<file path="config.mk">
export PLATFORM = asap7
export DESIGN_NAME = serial_adder_flat
export DESIGN_NICKNAME = d
export VERILOG_FILES = /design/src/rtl/serial_adder_pkg.sv /design/src/rtl/serial_adder_if.sv /design/src/rtl/serial_adder_fa_bit_cell.sv /design/src/rtl/serial_adder.sv /design/src/flat_wrapper.sv
export SDC_FILE = /design/constraint.sdc
export NUM_CORES = 1
export LEC_CHECK = 0
export ABC_AREA = 1
export BUFFER_PORTS_ARGS = -buffer_cell BUFx4_ASAP7_75t_R
export CAP_MARGIN = 20
export CORE_UTILIZATION = 50
export CORNER = BC
export CTS_CLUSTER_DIAMETER = 5
export DETAILED_ROUTE_END_ITERATION = 8
export GPL_ROUTABILITY_DRIVEN = 0
export GPL_TIMING_DRIVEN = 0
export PLACE_DENSITY = 0.72
export SLEW_MARGIN = 25
export SYNTH_ARGS = -nofsm -noshare
export SYNTH_HDL_FRONTEND = slang
export SYNTH_HIERARCHICAL = 1
export SYNTH_MINIMUM_KEEP_SIZE = 0
export SYNTH_SLANG_ARGS = --single-unit
</file>
<file path="constraint.sdc">
# times in ps, capacitances in fF
create_clock -name clk -period 330 [get_ports clk]
set_input_delay 16.5 -clock clk [delete_from_list [all_inputs] [get_ports clk]]
set_output_delay 16.5 -clock clk [all_outputs]
set_load 5 [all_outputs]
</file>
<file path="src/rtl/serial_adder_pkg.sv">
// serial_adder_pkg
//   Shared definitions for the bit-serial adder slice.
//   - stateT      : controller states (IDLE, SHIFT, DONE)
//   - WIDTH_MIN/MAX : legal operand width range
//   - cntWidth()  : width of the bit counter for a given operand width
package serial_adder_pkg;

   localparam int WIDTH_MIN = 2;
   localparam int WIDTH_MAX = 32;

   typedef enum logic [1:0] {
      IDLE  = 2'd0,
      SHIFT = 2'd1,
      DONE  = 2'd2
   } stateT;

   // Counter only has to reach WIDTH-1, so clog2(WIDTH) bits suffice.
   // Floor of 1 keeps the vector legal for degenerate widths.
   function automatic int cntWidth(input int w);
      return (w <= 2) ? 1 : $clog2(w);
   endfunction

endpackage

</file>
<file path="src/rtl/serial_adder_if.sv">
// serial_adder_if
//   Start/done handshake bundle between a requester and serial_adder.
//   master : drives start, a, b, cin; observes busy, done, sum, cout
//   slave  : the adder side (inverse directions)
interface serial_adder_if #(
   parameter int WIDTH = 8
);

   logic             start;
   logic [WIDTH-1:0] a;
   logic [WIDTH-1:0] b;
   logic             cin;
   logic             busy;
   logic             done;
   logic [WIDTH-1:0] sum;
   logic             cout;

   modport master (
      output start, a, b, cin,
      input  busy, done, sum, cout
   );

   modport slave (
      input  start, a, b, cin,
      output busy, done, sum, cout
   );

endinterface

</file>
<file path="src/rtl/serial_adder_fa_bit_cell.sv">
// fa_bit_cell
//   Purely combinational one-bit full adder.
//   a, b : operand bits
//   ci   : carry in
//   s    : sum bit
//   co   : carry out
module fa_bit_cell (
   input  logic a,
   input  logic b,
   input  logic ci,
   output logic s,
   output logic co
);

   assign s  = a ^ b ^ ci;
   assign co = (a & b) | (a & ci) | (b & ci);

endmodule

</file>
<file path="src/rtl/serial_adder.sv">
// serial_adder
//   Bit-serial, LSB-first adder. One operand bit pair per clock goes through
//   a single fa_bit_cell; the cell's carry-out is registered and fed back as
//   the next carry-in. A result takes WIDTH+1 cycles from accepted start to
//   the done pulse.
//
//   clk   : clock, all state on rising edge
//   rst_n : asynchronous active-low reset
//   bus   : serial_adder_if slave (start/a/b/cin in, busy/done/sum/cout out)
//
//   state | meaning
//   IDLE  | waiting for start
//   SHIFT | one bit per cycle through the cell, busy=1
//   DONE  | done=1 for one cycle; start here chains straight into SHIFT
module serial_adder
   import serial_adder_pkg::*;
#(
   parameter int WIDTH = 8
) (
   input  logic          clk,
   input  logic          rst_n,
   serial_adder_if.slave bus
);

   localparam int CNT_W = cntWidth(WIDTH);
   localparam logic [CNT_W-1:0] LAST_BIT = CNT_W'(WIDTH - 1);

   if (WIDTH < WIDTH_MIN || WIDTH > WIDTH_MAX) begin : gBadWidth
      $error("serial_adder: WIDTH out of range");
   end

   stateT            state;
   logic [WIDTH-1:0] shiftA;
   logic [WIDTH-1:0] shiftB;
   logic             carry;
   // Only WIDTH-1 earlier sum bits need holding; the last bit comes
   // straight from the cell on the final edge.
   logic [WIDTH-2:0] partial;
   logic [CNT_W-1:0] bitCount;
   logic             busyReg;
   logic             doneReg;
   logic [WIDTH-1:0] sumReg;
   logic             coutReg;

   logic             cellSum;
   logic             cellCarry;
   logic [WIDTH-1:0] nextResult;

   fa_bit_cell uCell (
      .a  (shiftA[0]),
      .b  (shiftB[0]),
      .ci (carry),
      .s  (cellSum),
      .co (cellCarry)
   );

   assign nextResult = {cellSum, partial};

   always_ff @(posedge clk or negedge rst_n) begin
      if (!rst_n) begin
         state    <= IDLE;
         shiftA   <= '0;
         shiftB   <= '0;
         carry    <= 1'b0;
         partial  <= '0;
         bitCount <= '0;
         busyReg  <= 1'b0;
         doneReg  <= 1'b0;
         sumReg   <= '0;
         coutReg  <= 1'b0;
      end else begin
         case (state)
            IDLE: begin
               doneReg <= 1'b0;
               if (bus.start) begin
                  shiftA   <= bus.a;
                  shiftB   <= bus.b;
                  carry    <= bus.cin;
                  bitCount <= '0;
                  busyReg  <= 1'b1;
                  state    <= SHIFT;
               end
            end

            SHIFT: begin
               carry   <= cellCarry;
               partial <= nextResult[WIDTH-1:1];
               shiftA  <= shiftA >> 1;
               shiftB  <= shiftB >> 1;
               if (bitCount == LAST_BIT) begin
                  // Counter holds here rather than wrapping.
                  sumReg  <= nextResult;
                  coutReg <= cellCarry;
                  busyReg <= 1'b0;
                  doneReg <= 1'b1;
                  state   <= DONE;
               end else begin
                  bitCount <= bitCount + 1'b1;
               end
            end

            DONE: begin
               doneReg <= 1'b0;
               if (bus.start) begin
                  shiftA   <= bus.a;
                  shiftB   <= bus.b;
                  carry    <= bus.cin;
                  bitCount <= '0;
                  busyReg  <= 1'b1;
                  state    <= SHIFT;
               end else begin
                  state <= IDLE;
               end
            end

            default: begin
               busyReg <= 1'b0;
               doneReg <= 1'b0;
               state   <= IDLE;
            end
         endcase
      end
   end

   assign bus.busy = busyReg;
   assign bus.done = doneReg;
   assign bus.sum  = sumReg;
   assign bus.cout = coutReg;

endmodule

</file>
<file path="src/flat_wrapper.sv">
// flat-port wrapper written by rule: the top's interface ports become plain ports
module serial_adder_flat import serial_adder_pkg::*;
#(
   parameter int WIDTH = 8
)
  (clk, rst_n, bus_start, bus_a, bus_b, bus_cin, bus_busy, bus_done, bus_sum, bus_cout);
  serial_adder_if #(.WIDTH(WIDTH)) bus_i ();
  input  logic clk;
  input  logic rst_n;
  input wire logic [$bits(bus_i.start)-1:0] bus_start;
  input wire logic [$bits(bus_i.a)-1:0] bus_a;
  input wire logic [$bits(bus_i.b)-1:0] bus_b;
  input wire logic [$bits(bus_i.cin)-1:0] bus_cin;
  output wire logic [$bits(bus_i.busy)-1:0] bus_busy;
  output wire logic [$bits(bus_i.done)-1:0] bus_done;
  output wire logic [$bits(bus_i.sum)-1:0] bus_sum;
  output wire logic [$bits(bus_i.cout)-1:0] bus_cout;
  assign bus_i.start = bus_start;
  assign bus_i.a = bus_a;
  assign bus_i.b = bus_b;
  assign bus_i.cin = bus_cin;
  assign bus_busy = bus_i.busy;
  assign bus_done = bus_i.done;
  assign bus_sum = bus_i.sum;
  assign bus_cout = bus_i.cout;
  serial_adder #(.WIDTH(WIDTH)) u_core (.clk(clk), .rst_n(rst_n), .bus(bus_i));
endmodule
</file>
After elaboration in Yosys (flattened, before gate mapping)

Index checks and enable logic that the tools add are counted.

Memory bits (read-only): 0
Register bits: 40
Memory bits (writable): 0
Latch bits: 0
Memories kept: 0
Output and inout bits: 11

$lt $le $gt $ge: 0
Reduce and logical (&&, ||, !) cells: 8
$mul: 0
Add/subtract/negate cells: 1
Shift operators: 0
Multiplexer cells: 18
Eq/ne operators: 7
Bitwise operators: 7
Div/mod/pow operators: 0

Operator list:

| kind                | count |
|---|---|
| $pmux 8 s2          | 2 |
| $mux 8              | 2 |
| $reduce_and 2->1    | 4 |
| $mux 1              | 6 |
| $mux 3              | 2 |
| $pmux 2 s3          | 1 |
| $pmux 3 s2          | 1 |
| $mux 2              | 2 |
| $ne 2x1->1 const B  | 2 |
| $ne 2x2->1 const B  | 2 |
| $pmux 1 s2          | 2 |
| $add 3x1->3 const B | 1 |
| $and 1x1->1         | 3 |
| $eq 3x3->1 const B  | 1 |
| $reduce_and 3->1    | 1 |
| $eq 2x1->1 const B  | 1 |
| $eq 2x2->1 const B  | 1 |
| $logic_not 2->1     | 1 |
| $or 1x1->1          | 2 |
| $reduce_bool 2->1   | 1 |
| $reduce_or 2->1     | 1 |
| $xor 1x1->1         | 2 |

Depth between registers and ports, before layout

Gate-level depths: netlist (run 1).

Depth after elaboration: 4
Gate-level depth with buffers: 7
Depth with buffers taken out: 5

Cells and area by module

The synthesis (run 1) kept the hierarchy.

Modules (own cells, without submodules):

| module       | instances | area an instance (sq um) | cells each | sequential area each (sq um) |
|---|---|---|---|---|
| serial_adder | 1         | 27.994                   | 172        | 15.163 |
| fa_bit_cell  | 1         | 0.350                    | 3          | 0.000 |

Worst setup path after synthesis (run 1)

No wires, ideal clock.

Path kind: reg-to-reg
Start: register u_core.state[0]
End: register u_core.shiftA[0]
Period minus slack after synthesis: 152.4 ps
Path slack: 177.6 ps
Stages on the path, launching flop included: 6
Required time: 314.7 ps
Data arrival time: 137.2 ps
Setup time: 15.3 ps
Cell sequence: DFFASRHQNx1 AND2x2 NOR2x2 INVx4 BUFx12f OAI21x1

Word-level cells in the longest chain between the ends: 4
Elaborated cells between the ends (all ways): 8
Those cells by class: eq/ne: 3; mux: 1; reduce/logical: 4

Ends and longest elaborated chain:

| what                                                             | line                | text |
|---|---|---|
| start: declaration                                               | serial_adder.sv:32  | `stateT state;` |
| start signal: assignment                                         | serial_adder.sv:61  | `state <= IDLE;` |
| start signal: assignment                                         | serial_adder.sv:81  | `state <= SHIFT;` |
| start signal: assignment                                         | serial_adder.sv:96  | `state <= DONE;` |
| $eq 2x2->1 / $logic_not 2->1 (equally long branches)             | serial_adder.sv:72  | `case (state)` |
| $reduce_or 2->1 (no line)                                        | --                  |  |
| $ne 2x1->1 (no line) / $reduce_bool 2->1 (equally long branches) | --                  |  |
| $reduce_and 2->1 (no line)                                       | --                  |  |
| end signal: assignment                                           | serial_adder.sv:76  | `shiftA <= bus.a;` |
| end signal: assignment                                           | serial_adder.sv:88  | `shiftA <= shiftA >> 1;` |
| end signal: assignment                                           | serial_adder.sv:105 | `shiftA <= bus.a;` |
| end: declaration                                                 | serial_adder.sv:33  | `logic [WIDTH-1:0] shiftA;` |

Parallel ways exist; a longest one is shown, timed or not.
A chain may end at the register's enable or synchronous reset.

Final worst setup path (run 1)

Start: register u_core.state[0]
End: register u_core.shiftB[5]

Word-level cells in the longest chain between the ends: 4
Elaborated cells between the ends (all ways): 8
Those cells by class: eq/ne: 3; mux: 1; reduce/logical: 4

Ends and longest elaborated chain:

| what                                                             | line                | text |
|---|---|---|
| $eq 2x2->1 / $logic_not 2->1 (equally long branches)             | serial_adder.sv:72  |  |
| $reduce_or 2->1 (no line)                                        | --                  |  |
| $ne 2x1->1 (no line) / $reduce_bool 2->1 (equally long branches) | --                  |  |
| $reduce_and 2->1 (no line)                                       | --                  |  |
| end signal: assignment                                           | serial_adder.sv:77  | `shiftB <= bus.b;` |
| end signal: assignment                                           | serial_adder.sv:89  | `shiftB <= shiftB >> 1;` |
| end signal: assignment                                           | serial_adder.sv:106 | `shiftB <= bus.b;` |
| end: declaration                                                 | serial_adder.sv:34  | `logic [WIDTH-1:0] shiftB;` |

Parallel ways exist; a longest one is shown, timed or not.

==> results.py, run 1 <==
metrics = {
    "clocking": {
        "clock-sinks": 40,
        "cts_resized": 0,
        "cts_tree": "built",
        "cts_setup_buffers": 0,
        "cts_made_buffers": 5,
        "cts.htree.levels": 2,
        "insertion_delay_ps": 38,
        "cts_root_buf": "BUFx2",
        "cts_buffer_depth": 2,
        "clkTransAtPathRegs_ps": 24,
        "ctsHoldBuffers": 20,
    },
    "sta": {
        "period_needed_ps": 168,
        "maxSlewViolCount": 0,
        "finalHoldViolCount": 0,
        "tightest_slew_ps": 66.5,
        "rsz0062_at_grt": "no",
        "slew-limit-headroom_pct": 79.2,
        "finalSetupTns_ps": 0,
        "skew_ps": 3.02,
        "hold_ws_ps": 3.20,
        "setup_viol": 0,
        "finalCritPeriodShare_pct": 51.1,
        "timing.fmax_mhz": 5940,
    },
    "pwr": {
        "power_uw": 995,
        "p_leak_uw": 0.0156,
        "p_sw_uw": 451,
        "power.density_nw_per_um2": 27000,
        "swShare_pct": 45.3,
        "pwr-share-comb_pct": 53.5,
        "clkPwrFrac_pct": 9.9,
        "intPower_uw": 544,
        "pwr-share-seq_pct": 36.6,
        "vdd_ir_drop_max_mv": 4.57,
    },
    "layout": {
        "area_growth_pct": 29.9,
        "nNetsFinal": 292,
        "n_antenna_cell": 0,
        "final_area_um2": 36.8,
        "drive_above_1_share_pct": 28.3,
        "fillCellCount": 300,
        "final_core_util_pct": 67.8,
    },
    "worst_setup_path": {
        "critPathLaunch": "u_core/state[0]",
        "crit_fanout": 10,
        "crit_type": "reg2reg",
        "cp-start-kind": "flop",
        "crit_path_end_kind": "flop",
        "ff2ff_setup_slack_ps": 162,
        "cp.arrival_ps": 194,
        "reg2reg_from": "u_core/state[0]",
        "r2r_end": "u_core/shiftB[5]",
        "crit_required_ps": 356,
        "r2r_cells": 5,
    },
    "logic_synthesis": {
        "yosys_warnings": 34,
        "avgSynthCellArea_um2": 0.162,
        "synth_xor_area_share_pct": 0,
        "synth_area_leader_cell": "DFFASRHQNx1",
        "synth_compound_area_share_pct": 30.0,
        "synth_fa_ha_area_share_pct": 0.720,
        "ys_seq_area_share_pct": 53.5,
        "synth_area_um2": 28.3,
        "synth_comb_area_leader": "compound AO/OA/AOI/OAI gates",
        "synth_cell_types": 22,
        "ys_ff_latch": 40,
        "synthCells": 175,
        "synth_area_leaders": "DFFASRHQNx1, OAI21x1, AOI22x1",
        "yosysTopAreaCellShare_pct": 53.5,
        "synth-simple-area-share_pct": 5.76,
    },
    "detailed_routing": {
        "num_vias": 1922,
        "wl_per_cell_um": 1.46,
        "drcViolationCount": 0,
        "wl_m4_um": 41,
        "firstDrtPassIters": 2,
        "drtIter0Drc": 14,
        "viasPerCell": 5.90,
        "wl_m3_um": 233,
        "m2Wirelength_um": 178,
        "antenna_left": 0,
        "wl_um": 475,
    },
    "place": {
        "port_buffers": 30,
        "place_area_um2": 34.7,
        "hpwl_um": 337,
    },
    "global_routing": {
        "track_usage_pct": 7.17,
        "grt_max_degree": 34,
        "first_global_vias": 1855,
        "use_m4_pct": 2.71,
        "m2_usage_pct": 15.4,
        "globalRouteOverflowTotal": 0,
        "grt-busiest-layer": "M2",
        "grt_util_m3_pct": 14.2,
        "grt_pass1_wl_um": 813,
    },
    "floorplan": {
        "die_w_um": 9.53,
        "ios": 31,
        "num_rows": 27,
        "dieArea_um2": 90.8,
        "initial_core_util_pct": 52.2,
        "die_y_um": 9.53,
        "core_area_um2": 54.3,
    },
    "min_path": {
        "hp-class": "in2reg",
        "hold_end": "u_core/bus.busy",
        "min_path_cells": 4,
        "holdCritStartpoint": "bus_start",
    },
    "job": {
        "drv_cap": 0,
    },
    "status": {
        "status": "complete, no violations",
    },
}
==> kinds of logic (layout without fill, tap and decap cells) <==
family / count (synthesis) / in the layout
other: 1 / 40
AOI/OAI and AO/OA: 71 / 71
DFF: 40 / 40
buffers and inverters: 46 / 104
adders and majority gates: 1 / 1
and+or+nand+nor: 16 / 16
==> through the flow <==
stage / cells / worst slack, ps
6_report: 326 / 162
5_1_grt: 326 / 154
4_1_cts: 326 / 162
3_5_place_dp: 298 / 166
3_3_place_gp: 298 / 166
2_1_floorplan: 214 / 178
==> cell usage in the layout, fill, tap and decap left out, drive strengths merged <==
cell type	synthesis	routed
AO22	2	2
DFFASRHQN	40	40
OAI21	44	44
NOR2	6	6
FA	1	1
AOI22	15	15
OA21	1	1
AO21	8	8
BUF	7	65
AND2	2	2
AOI21	1	1
NAND2	8	8
TIEHI	1	40
INV	39	39
==> flip-flops by register name, indices dropped and copies added, names as in the netlist <==
register and flops:
u_core/bus.cout 1, u_core/state 2, u_core/bus.done 1, u_core/shiftA 8
u_core/partial 7, u_core/carry 1, u_core/shiftB 8, u_core/bus.sum 8
u_core/bus.busy 1, u_core/bitCount 3
==> layout make-up <==
class	count	area, um^2	share of cell area [%]
Sequential cell	40	15.2	41.2
Multi-Input combinational cell	88	10.3	28.1
Timing Repair Buffer	50	4.52	12.3
Inverter	39	1.85	5.03
Tie cell	40	1.75	4.75
Tap cell	54	1.57	4.28
Buffer	7	0.948	2.57
Clock buffer	8	0.685	1.86
==> worst max-delay path by stage <==
stage,end,slack (ps),cells after the start
floorplan,u_core/shiftA[0],178,5
global placement,u_core/shiftB[6],166,5
detailed placement,u_core/shiftB[4],166,5
CTS,u_core/shiftA[0],162,5
global route,u_core/shiftB[6],154,5
finish,u_core/shiftB[5],162,5
==> power by group through the flow <==
stage,clock network [uW],registers (uW),logic [uW]
after floorplan,0,363,442
after global placement,0,369,524
after detailed placement,0,371,529
after CTS,100,365,535
after global routing,105,370,557
final,98.4,364,532
==> worst max-delay path, cell delays in order (launching register included) <==
cell and delay, ps:
DFFASRHQNx1 60, AND2x2 36, NOR2x2 17, INVx4 12, BUFx12f 17, OAI21x1 10
==> synthesized netlist by cell type (all sizes together) <==
library cell / instances
AO22: 2
NAND2: 8
TIEHI: 1
AOI21: 1
BUF: 7
INV: 39
AND2: 2
AO21: 8
DFFASRHQN: 40
AOI22: 15
OAI21: 44
OA21: 1
FA: 1
NOR2: 6
==> metal layers <==
| metal | up-vias | part of all wire (%) |
|---|---|---|
| M1 | 715 | - |
| M2 | 1081 | 37 |
| M3 | 103 | 49 |
| M4 | 23 | 8.6 |
| M5 | 0 | 4.4 |
| M6 | 0 | 0 |
| M7 | - | 0 |
Note: power is estimated with default switching activity, not from simulation.
==> run 2: changes to the inputs <==
==> constraint.sdc (replaced) <==
# times in ps, capacitances in fF
create_clock -name clk -period 160 [get_ports clk]
set_input_delay 8 -clock clk [delete_from_list [all_inputs] [get_ports clk]]
set_output_delay 8 -clock clk [all_outputs]
set_load 5 [all_outputs]
==> run 2 against run 1 <==
Against the previous run: combinational power rose by 130%; global-route usage increased by 0.30 points; sequential power increased by 100%; die area unchanged; setup slack got worse by 150 ps; cell area is 7.2% higher; critical path depth stayed put; cell count grew 9.5%; clock power rose by 110%; largest power group unchanged.
==> results.py, run 2 (synthesis gave the netlist of run 1 again) <==
metrics = {
    "worst_setup_path": {
        "crit_top_cell": "INVx1",
        "r2r_end": "u_core/bus.sum[7]",
        "ff2ff_setup_slack_ps": 7,
        "worstPathCellList": "INVx1 > FAx1 > INVx3 > INVx1 > OAI21x1",
        "crit_buf_inv": 3,
        "crit_required_ps": 186,
        "reg2reg_from": "u_core/shiftA[0]",
        "crit_type": "reg2reg",
        "crit_fanout": 2,
        "critPathLaunch": "u_core/shiftA[0]",
        "cp_slowest_cell": "DFFASRHQNx1",
        "cp-start-kind": "flop",
        "critical-path-top-delay-family": "flip-flops",
        "crit_path_end_kind": "flop",
        "slowest_delay_ps": 50,
        "cp.arrival_ps": 178,
        "r2r_cells": 5,
    },
    "place": {
        "port_buffers": 30,
        "hpwl_um": 337,
        "placed_cells": 298,
    },
    "layout": {
        "area_growth_pct": 39.3,
        "multi_input_area_um2": 10.4,
        "drive_above_1_share_pct": 35.6,
        "n_antenna_cell": 0,
        "nNetsFinal": 323,
        "fillCellCount": 296,
        "final_cell_mix": "BUFx2, OAI21x1, DFFASRHQNx1, TIEHIx1, INVx1",
        "seqCellArea_um2": 15.2,
        "final_cells": 357,
    },
    "min_path": {
        "hold_end": "u_core/bus.busy",
        "holdCritStartpoint": "bus_start",
        "min_path_cells": 5,
        "hp-class": "in2reg",
    },
    "floorplan": {
        "initial_core_util_pct": 52.2,
        "dieArea_um2": 90.8,
        "num_rows": 27,
        "core_area_um2": 54.3,
        "die_y_um": 9.53,
        "die_w_um": 9.53,
        "ios": 31,
    },
    "detailed_routing": {
        "m2Wirelength_um": 183,
        "wl_m3_um": 259,
        "wl_per_cell_um": 1.40,
        "viasPerCell": 5.61,
        "antenna_left": 0,
        "wl_um": 501,
        "drcViolationCount": 0,
        "drtIter0Drc": 21,
        "wl_m4_um": 37,
        "num_vias": 2003,
        "firstDrtPassIters": 2,
    },
    "global_routing": {
        "grt_pass1_wl_um": 849,
        "globalRouteOverflowTotal": 0,
        "first_global_vias": 1959,
        "track_usage_pct": 7.47,
        "grt_max_degree": 41,
    },
    "sta": {
        "finalCritPeriodShare_pct": 95.4,
        "finalHoldViolCount": 0,
        "slew-limit-headroom_pct": 59.1,
        "tightest_slew_ps": 131,
        "skew_ps": 3.00,
        "rsz0062_at_grt": "no",
        "timing.fmax_mhz": 6550,
        "maxSlewViolCount": 0,
        "period_needed_ps": 153,
        "setup_viol": 0,
        "hold_ws_ps": 6.86,
    },
    "clocking": {
        "clkTransAtPathRegs_ps": 26,
        "cts_tree": "built",
        "insertion_delay_ps": 38,
        "cts_made_buffers": 5,
        "cts.htree.levels": 2,
        "clock-sinks": 40,
        "cts_buffer_depth": 2,
        "cts_root_buf": "BUFx2",
    },
    "pwr": {
        "vdd_ir_drop_max_mv": 12.0,
        "p_leak_uw": 0.0177,
        "power.density_nw_per_um2": 55300,
    },
    "job": {
        "drv_cap": 0,
    },
    "status": {
        "status": "complete, no violations",
    },
}
[run 2: changes by cell type in the layout (fill, tap and decap cells not counted), sizes merged]
cell / delta
BUF: +31
[run 2: cell type report]
| class | instances | area share, % |
|---|---|---|
| inverter | 39 | 4.69 |
| timing repair buffer | 81 | 18.0 |
| multi-input combinational | 88 | 26.3 |
| clock buffer | 8 | 1.74 |
| tap | 54 | 3.99 |
| tie | 40 | 4.43 |
| sequential | 40 | 38.4 |
| buffer | 7 | 2.44 |
[run 2: how the worst max path moves through the flow]
stage                                    to  cells after the start  slack, ps
after floorplan            u_core/shiftA[0]                      5          8
after global routing      u_core/bus.sum[7]                      5        0.9
after global placement     u_core/shiftB[6]                      5         -4
after CTS                  u_core/shiftA[0]                      7          1
after detailed placement   u_core/shiftB[4]                      5         -4
final                     u_core/bus.sum[7]                      5          7
[run 2: repair_timing]
item | in CTS | in global routing
setup buffers | 5 | 9
hold endpoints to repair | 58 | 0
pin swaps | 3 | 2
endpoints found under the setup margin | 19 | 18
hold buffers | 37 | 0
gates resized for setup | 1 | 1
[run 2: per-layer routing]
layer  GRT usage (%)  vias to the layer above  share of wire (%)
M1                 -                      777                  -
M4              2.11                       27                7.4
M5              3.12                        0                4.2
M6                 0                        0                  0
M7                 0                        -                  0
M3              15.5                       97                 52
M2              15.8                     1102                 37
[run 2: worst min-delay path, stage by stage]
cell and delay [ps]:
BUFx2 10, BUFx4 18, NOR2x1 9, AOI21x1 7, OAI21x1 7
[run 2: stage by stage]
stage          setup WS [ps]  util (%)  setup TNS (ps)  power (uW)  cell area, um^2
2_1_floorplan           7.56         -               0        1660             30.0
3_3_place_gp           -3.91      63.8           -32.4        1840             34.7
3_5_place_dp           -4.07      63.8           -51.0        1860             34.7
4_1_cts                 1.42      71.2               0        2130             38.7
5_1_grt                0.879      72.7               0        2270             39.5
6_report                7.44      72.7               0        2180             39.5
[run 2: power by group]
group          switching, uW  leakage, uW  internal (uW)
sequential               125      0.00451            613
combinational            718       0.0128            525
clock                    117     0.000457           86.1
==> run 3: changes to the inputs <==
--- a/config.mk
+++ b/config.mk
@@ -8,16 +8,16 @@
 export ABC_AREA = 1
 export BUFFER_PORTS_ARGS = -buffer_cell BUFx4_ASAP7_75t_R
 export CAP_MARGIN = 20
+export CORE_MARGIN = 1.5
 export CORE_UTILIZATION = 50
 export CORNER = BC
+export CTS_BUF_LIST = BUFx4_ASAP7_75t_R BUFx8_ASAP7_75t_R
 export CTS_CLUSTER_DIAMETER = 5
 export DETAILED_ROUTE_END_ITERATION = 8
 export GPL_ROUTABILITY_DRIVEN = 0
 export GPL_TIMING_DRIVEN = 0
-export PLACE_DENSITY = 0.72
+export PLACE_DENSITY = 0.73
 export SLEW_MARGIN = 25
 export SYNTH_ARGS = -nofsm -noshare
 export SYNTH_HDL_FRONTEND = slang
-export SYNTH_HIERARCHICAL = 1
-export SYNTH_MINIMUM_KEEP_SIZE = 0
 export SYNTH_SLANG_ARGS = --single-unit
==> run 3 against run 2 <==
Against the previous run: routed wire length fell by 8.4%; critical path depth rose by 2; die area rose by 21%; core utilization fell by 2.6 points; first-iteration DRC count rose by 24%; critical endpoint is now u_core.bitCount[1]; largest cell class unchanged; largest power group unchanged; highest routed layer unchanged.
==> results.py, run 3 <==
metrics = {
    "worst_setup_path": {
        "cp.arrival_ps": 181,
        "crit_top_cell": "OAI21x1",
        "cp_slowest_cell": "DFFASRHQNx1",
        "cp-start-kind": "flop",
        "crit_type": "reg2reg",
        "crit_fanout": 9,
        "crit_path_end_kind": "flop",
        "slowest_delay_ps": 54,
        "worstPathCellList": "BUFx3 > INVx3 > NAND2x2 > BUFx6f > NOR2x1 > OAI21x1 > OAI21x1",
        "crit_required_ps": 187,
    },
    "detailed_routing": {
        "drtIter0Drc": 26,
        "firstDrtPassIters": 4,
        "antenna_left": 0,
        "wl_per_cell_um": 1.34,
        "drcViolationCount": 0,
        "viasPerCell": 5.55,
        "wl_um": 459,
        "num_vias": 1898,
    },
    "floorplan": {
        "dieArea_um2": 110,
        "die_w_um": 10.5,
        "initial_core_util_pct": 51.7,
        "num_rows": 27,
        "die_y_um": 10.5,
        "core_area_um2": 54.3,
        "ios": 31,
    },
    "logic_synthesis": {
        "synthCells": 172,
        "synthTopCellsByCount": "OAI21x1, DFFASRHQNx1, INVx1",
        "ys.flop_type": "DFFASRHQNx1",
        "yosysTopAreaCellShare_pct": 54.0,
        "synth_area_leader_cell": "DFFASRHQNx1",
        "synth_area_leaders": "DFFASRHQNx1, OAI21x1, AOI22x1",
        "ys_ff_latch": 40,
        "avgSynthCellArea_um2": 0.163,
        "yosys_warnings": 1,
        "synthArstFlopShare_pct": 100,
        "synth.most_common_cell": "OAI21x1",
        "ys_seq_area_share_pct": 54.0,
        "synth_cell_types": 22,
        "synth_area_um2": 28.1,
    },
    "sta": {
        "setup_viol": 0,
        "finalHoldViolCount": 0,
        "timing.fmax_mhz": 6520,
        "slew-limit-headroom_pct": 58.9,
        "maxSlewViolCount": 0,
        "period_needed_ps": 153,
        "finalSetupTns_ps": 0,
        "tightest_slew_ps": 132,
        "rsz0062_at_grt": "no",
        "finalCritPeriodShare_pct": 95.9,
        "skew_ps": 2.44,
    },
    "pwr": {
        "power_uw": 2040,
        "p_leak_uw": 0.0164,
        "vdd_ir_drop_max_mv": 11.5,
        "power.density_nw_per_um2": 53600,
    },
    "layout": {
        "final_common_cell": "OAI21x1",
        "final_cell_mix": "OAI21x1, DFFASRHQNx1, TIEHIx1, BUFx2, BUFx4",
        "n_antenna_cell": 0,
        "area_growth_pct": 35.6,
        "fillCellCount": 273,
        "nNetsFinal": 309,
        "drive_above_1_share_pct": 33.0,
    },
    "clocking": {
        "cts_tree": "built",
        "cts_buffer_depth": 2,
        "insertion_delay_ps": 41,
        "clock-sinks": 40,
        "clkTransAtPathRegs_ps": 16,
        "cts_made_buffers": 5,
        "cts.htree.levels": 2,
        "cts_root_buf": "BUFx4",
    },
    "global_routing": {
        "grt_max_degree": 41,
        "grt_pass1_wl_um": 799,
        "track_usage_pct": 5.51,
        "first_global_vias": 1828,
        "globalRouteOverflowTotal": 0,
    },
    "status": {
        "status": "complete, no violations",
    },
    "min_path": {
        "hp-class": "in2reg",
    },
    "place": {
        "port_buffers": 30,
        "hpwl_um": 322,
    },
    "job": {
        "drv_cap": 0,
    },
}
## run 3: cell count changes in the layout (fill, tap and decap cells not counted), moves of 2 or more
cell | before | now
BUFx6f | 5 | 2
BUFx3 | 15 | 6
BUFx4 | 30 | 36
INVx2 | 1 | 3
NAND2x1 | 6 | 4
BUFx2 | 44 | 38
## run 3: per-stage QoR
step | hold slack [ps] | setup WS [ps] | utilization, % | std cells | cell area, um^2
5_1_grt | 3.93 | 3.43 | 70.1 | 342 | 38.1
3_5_place_dp | 23.4 | -1.13 | 63.4 | 295 | 34.4
6_report | 3.19 | 6.63 | 70.1 | 342 | 38.1
4_1_cts | 3.20 | 0.834 | 69.8 | 340 | 37.9
3_3_place_gp | 23.7 | -0.864 | 63.4 | 295 | 34.4
2_1_floorplan | -8.90 | 8.08 | - | 211 | 29.8
## run 3: cell type report
class / instances / area [um^2] / area share (%)
buffer: 6 / 0.744 / 1.95
multi-input combinational: 86 / 10.2 / 26.9
clock inverter: 1 / 0.0583 / 0.153
inverter: 38 / 1.75 / 4.60
sequential: 40 / 15.2 / 39.8
timing repair buffer: 71 / 6.17 / 16.2
tie: 40 / 1.75 / 4.60
clock buffer: 6 / 0.612 / 1.61
tap: 54 / 1.57 / 4.14
## run 3: critical path, delay by kind of cell, from the launching register on
kind                   cells  cell delay [ps]
AND/OR/NAND/NOR            2               19
AO/OA/AOI/OAI              2               17
flip-flops                 1               54
buffers and inverters      3               48
## run 3: final timing paths
check / start / end / slack, ps / cells past startpoint
max: u_core.state[0] / u_core.bitCount[1] / 7 / 7
min: bus_start / u_core.bus.busy / 3 / 5
max reg2reg: u_core.state[0] / u_core.bitCount[1] / 7 / 7
min reg2reg: u_core.carry / u_core.carry / 38 / 1
max in group asynchronous: rst_n / u_core.shiftA[5] / 116 / 3
min in group asynchronous: rst_n / u_core.bus.sum[3] / 15 / 3
## run 3: report_power, final
group / total [uW] / internal [uW] / switching (uW)
Clock: 206 / 91.8 / 114
Combinational: 1090 / 430 / 658
Sequential: 747 / 615 / 132
Total: 2040 / 1140 / 904
## run 3: kinds of logic (layout without fill, tap and decap cells)
kind of cell,after synthesis,count (layout),synth area share [%]
other,1,40,0.156
AND/OR/NAND/NOR,13,13,5.09
AO/OA/AOI/OAI,72,72,30.7
buffers and inverters,45,122,9.35
flip-flops,40,40,54.0
adder cells (fa/ha/maj),1,1,0.727
## run 3: metal layers
layer	up-vias	GRT usage, %	wire (um)
M1	747	-	-
M2	1043	12.0	180
M3	82	10.5	220
M4	26	1.64	30
M5	0	2.87	27
M6	0	0	0
M7	-	0	0
## run 3: timing repair
action,4_1_cts,5_1_grt
gates resized for setup,0,1
endpoints found under the setup margin,3,19
hold endpoints to repair,58,0
hold buffers,37,0
setup buffers,1,3
pin swaps,1,0
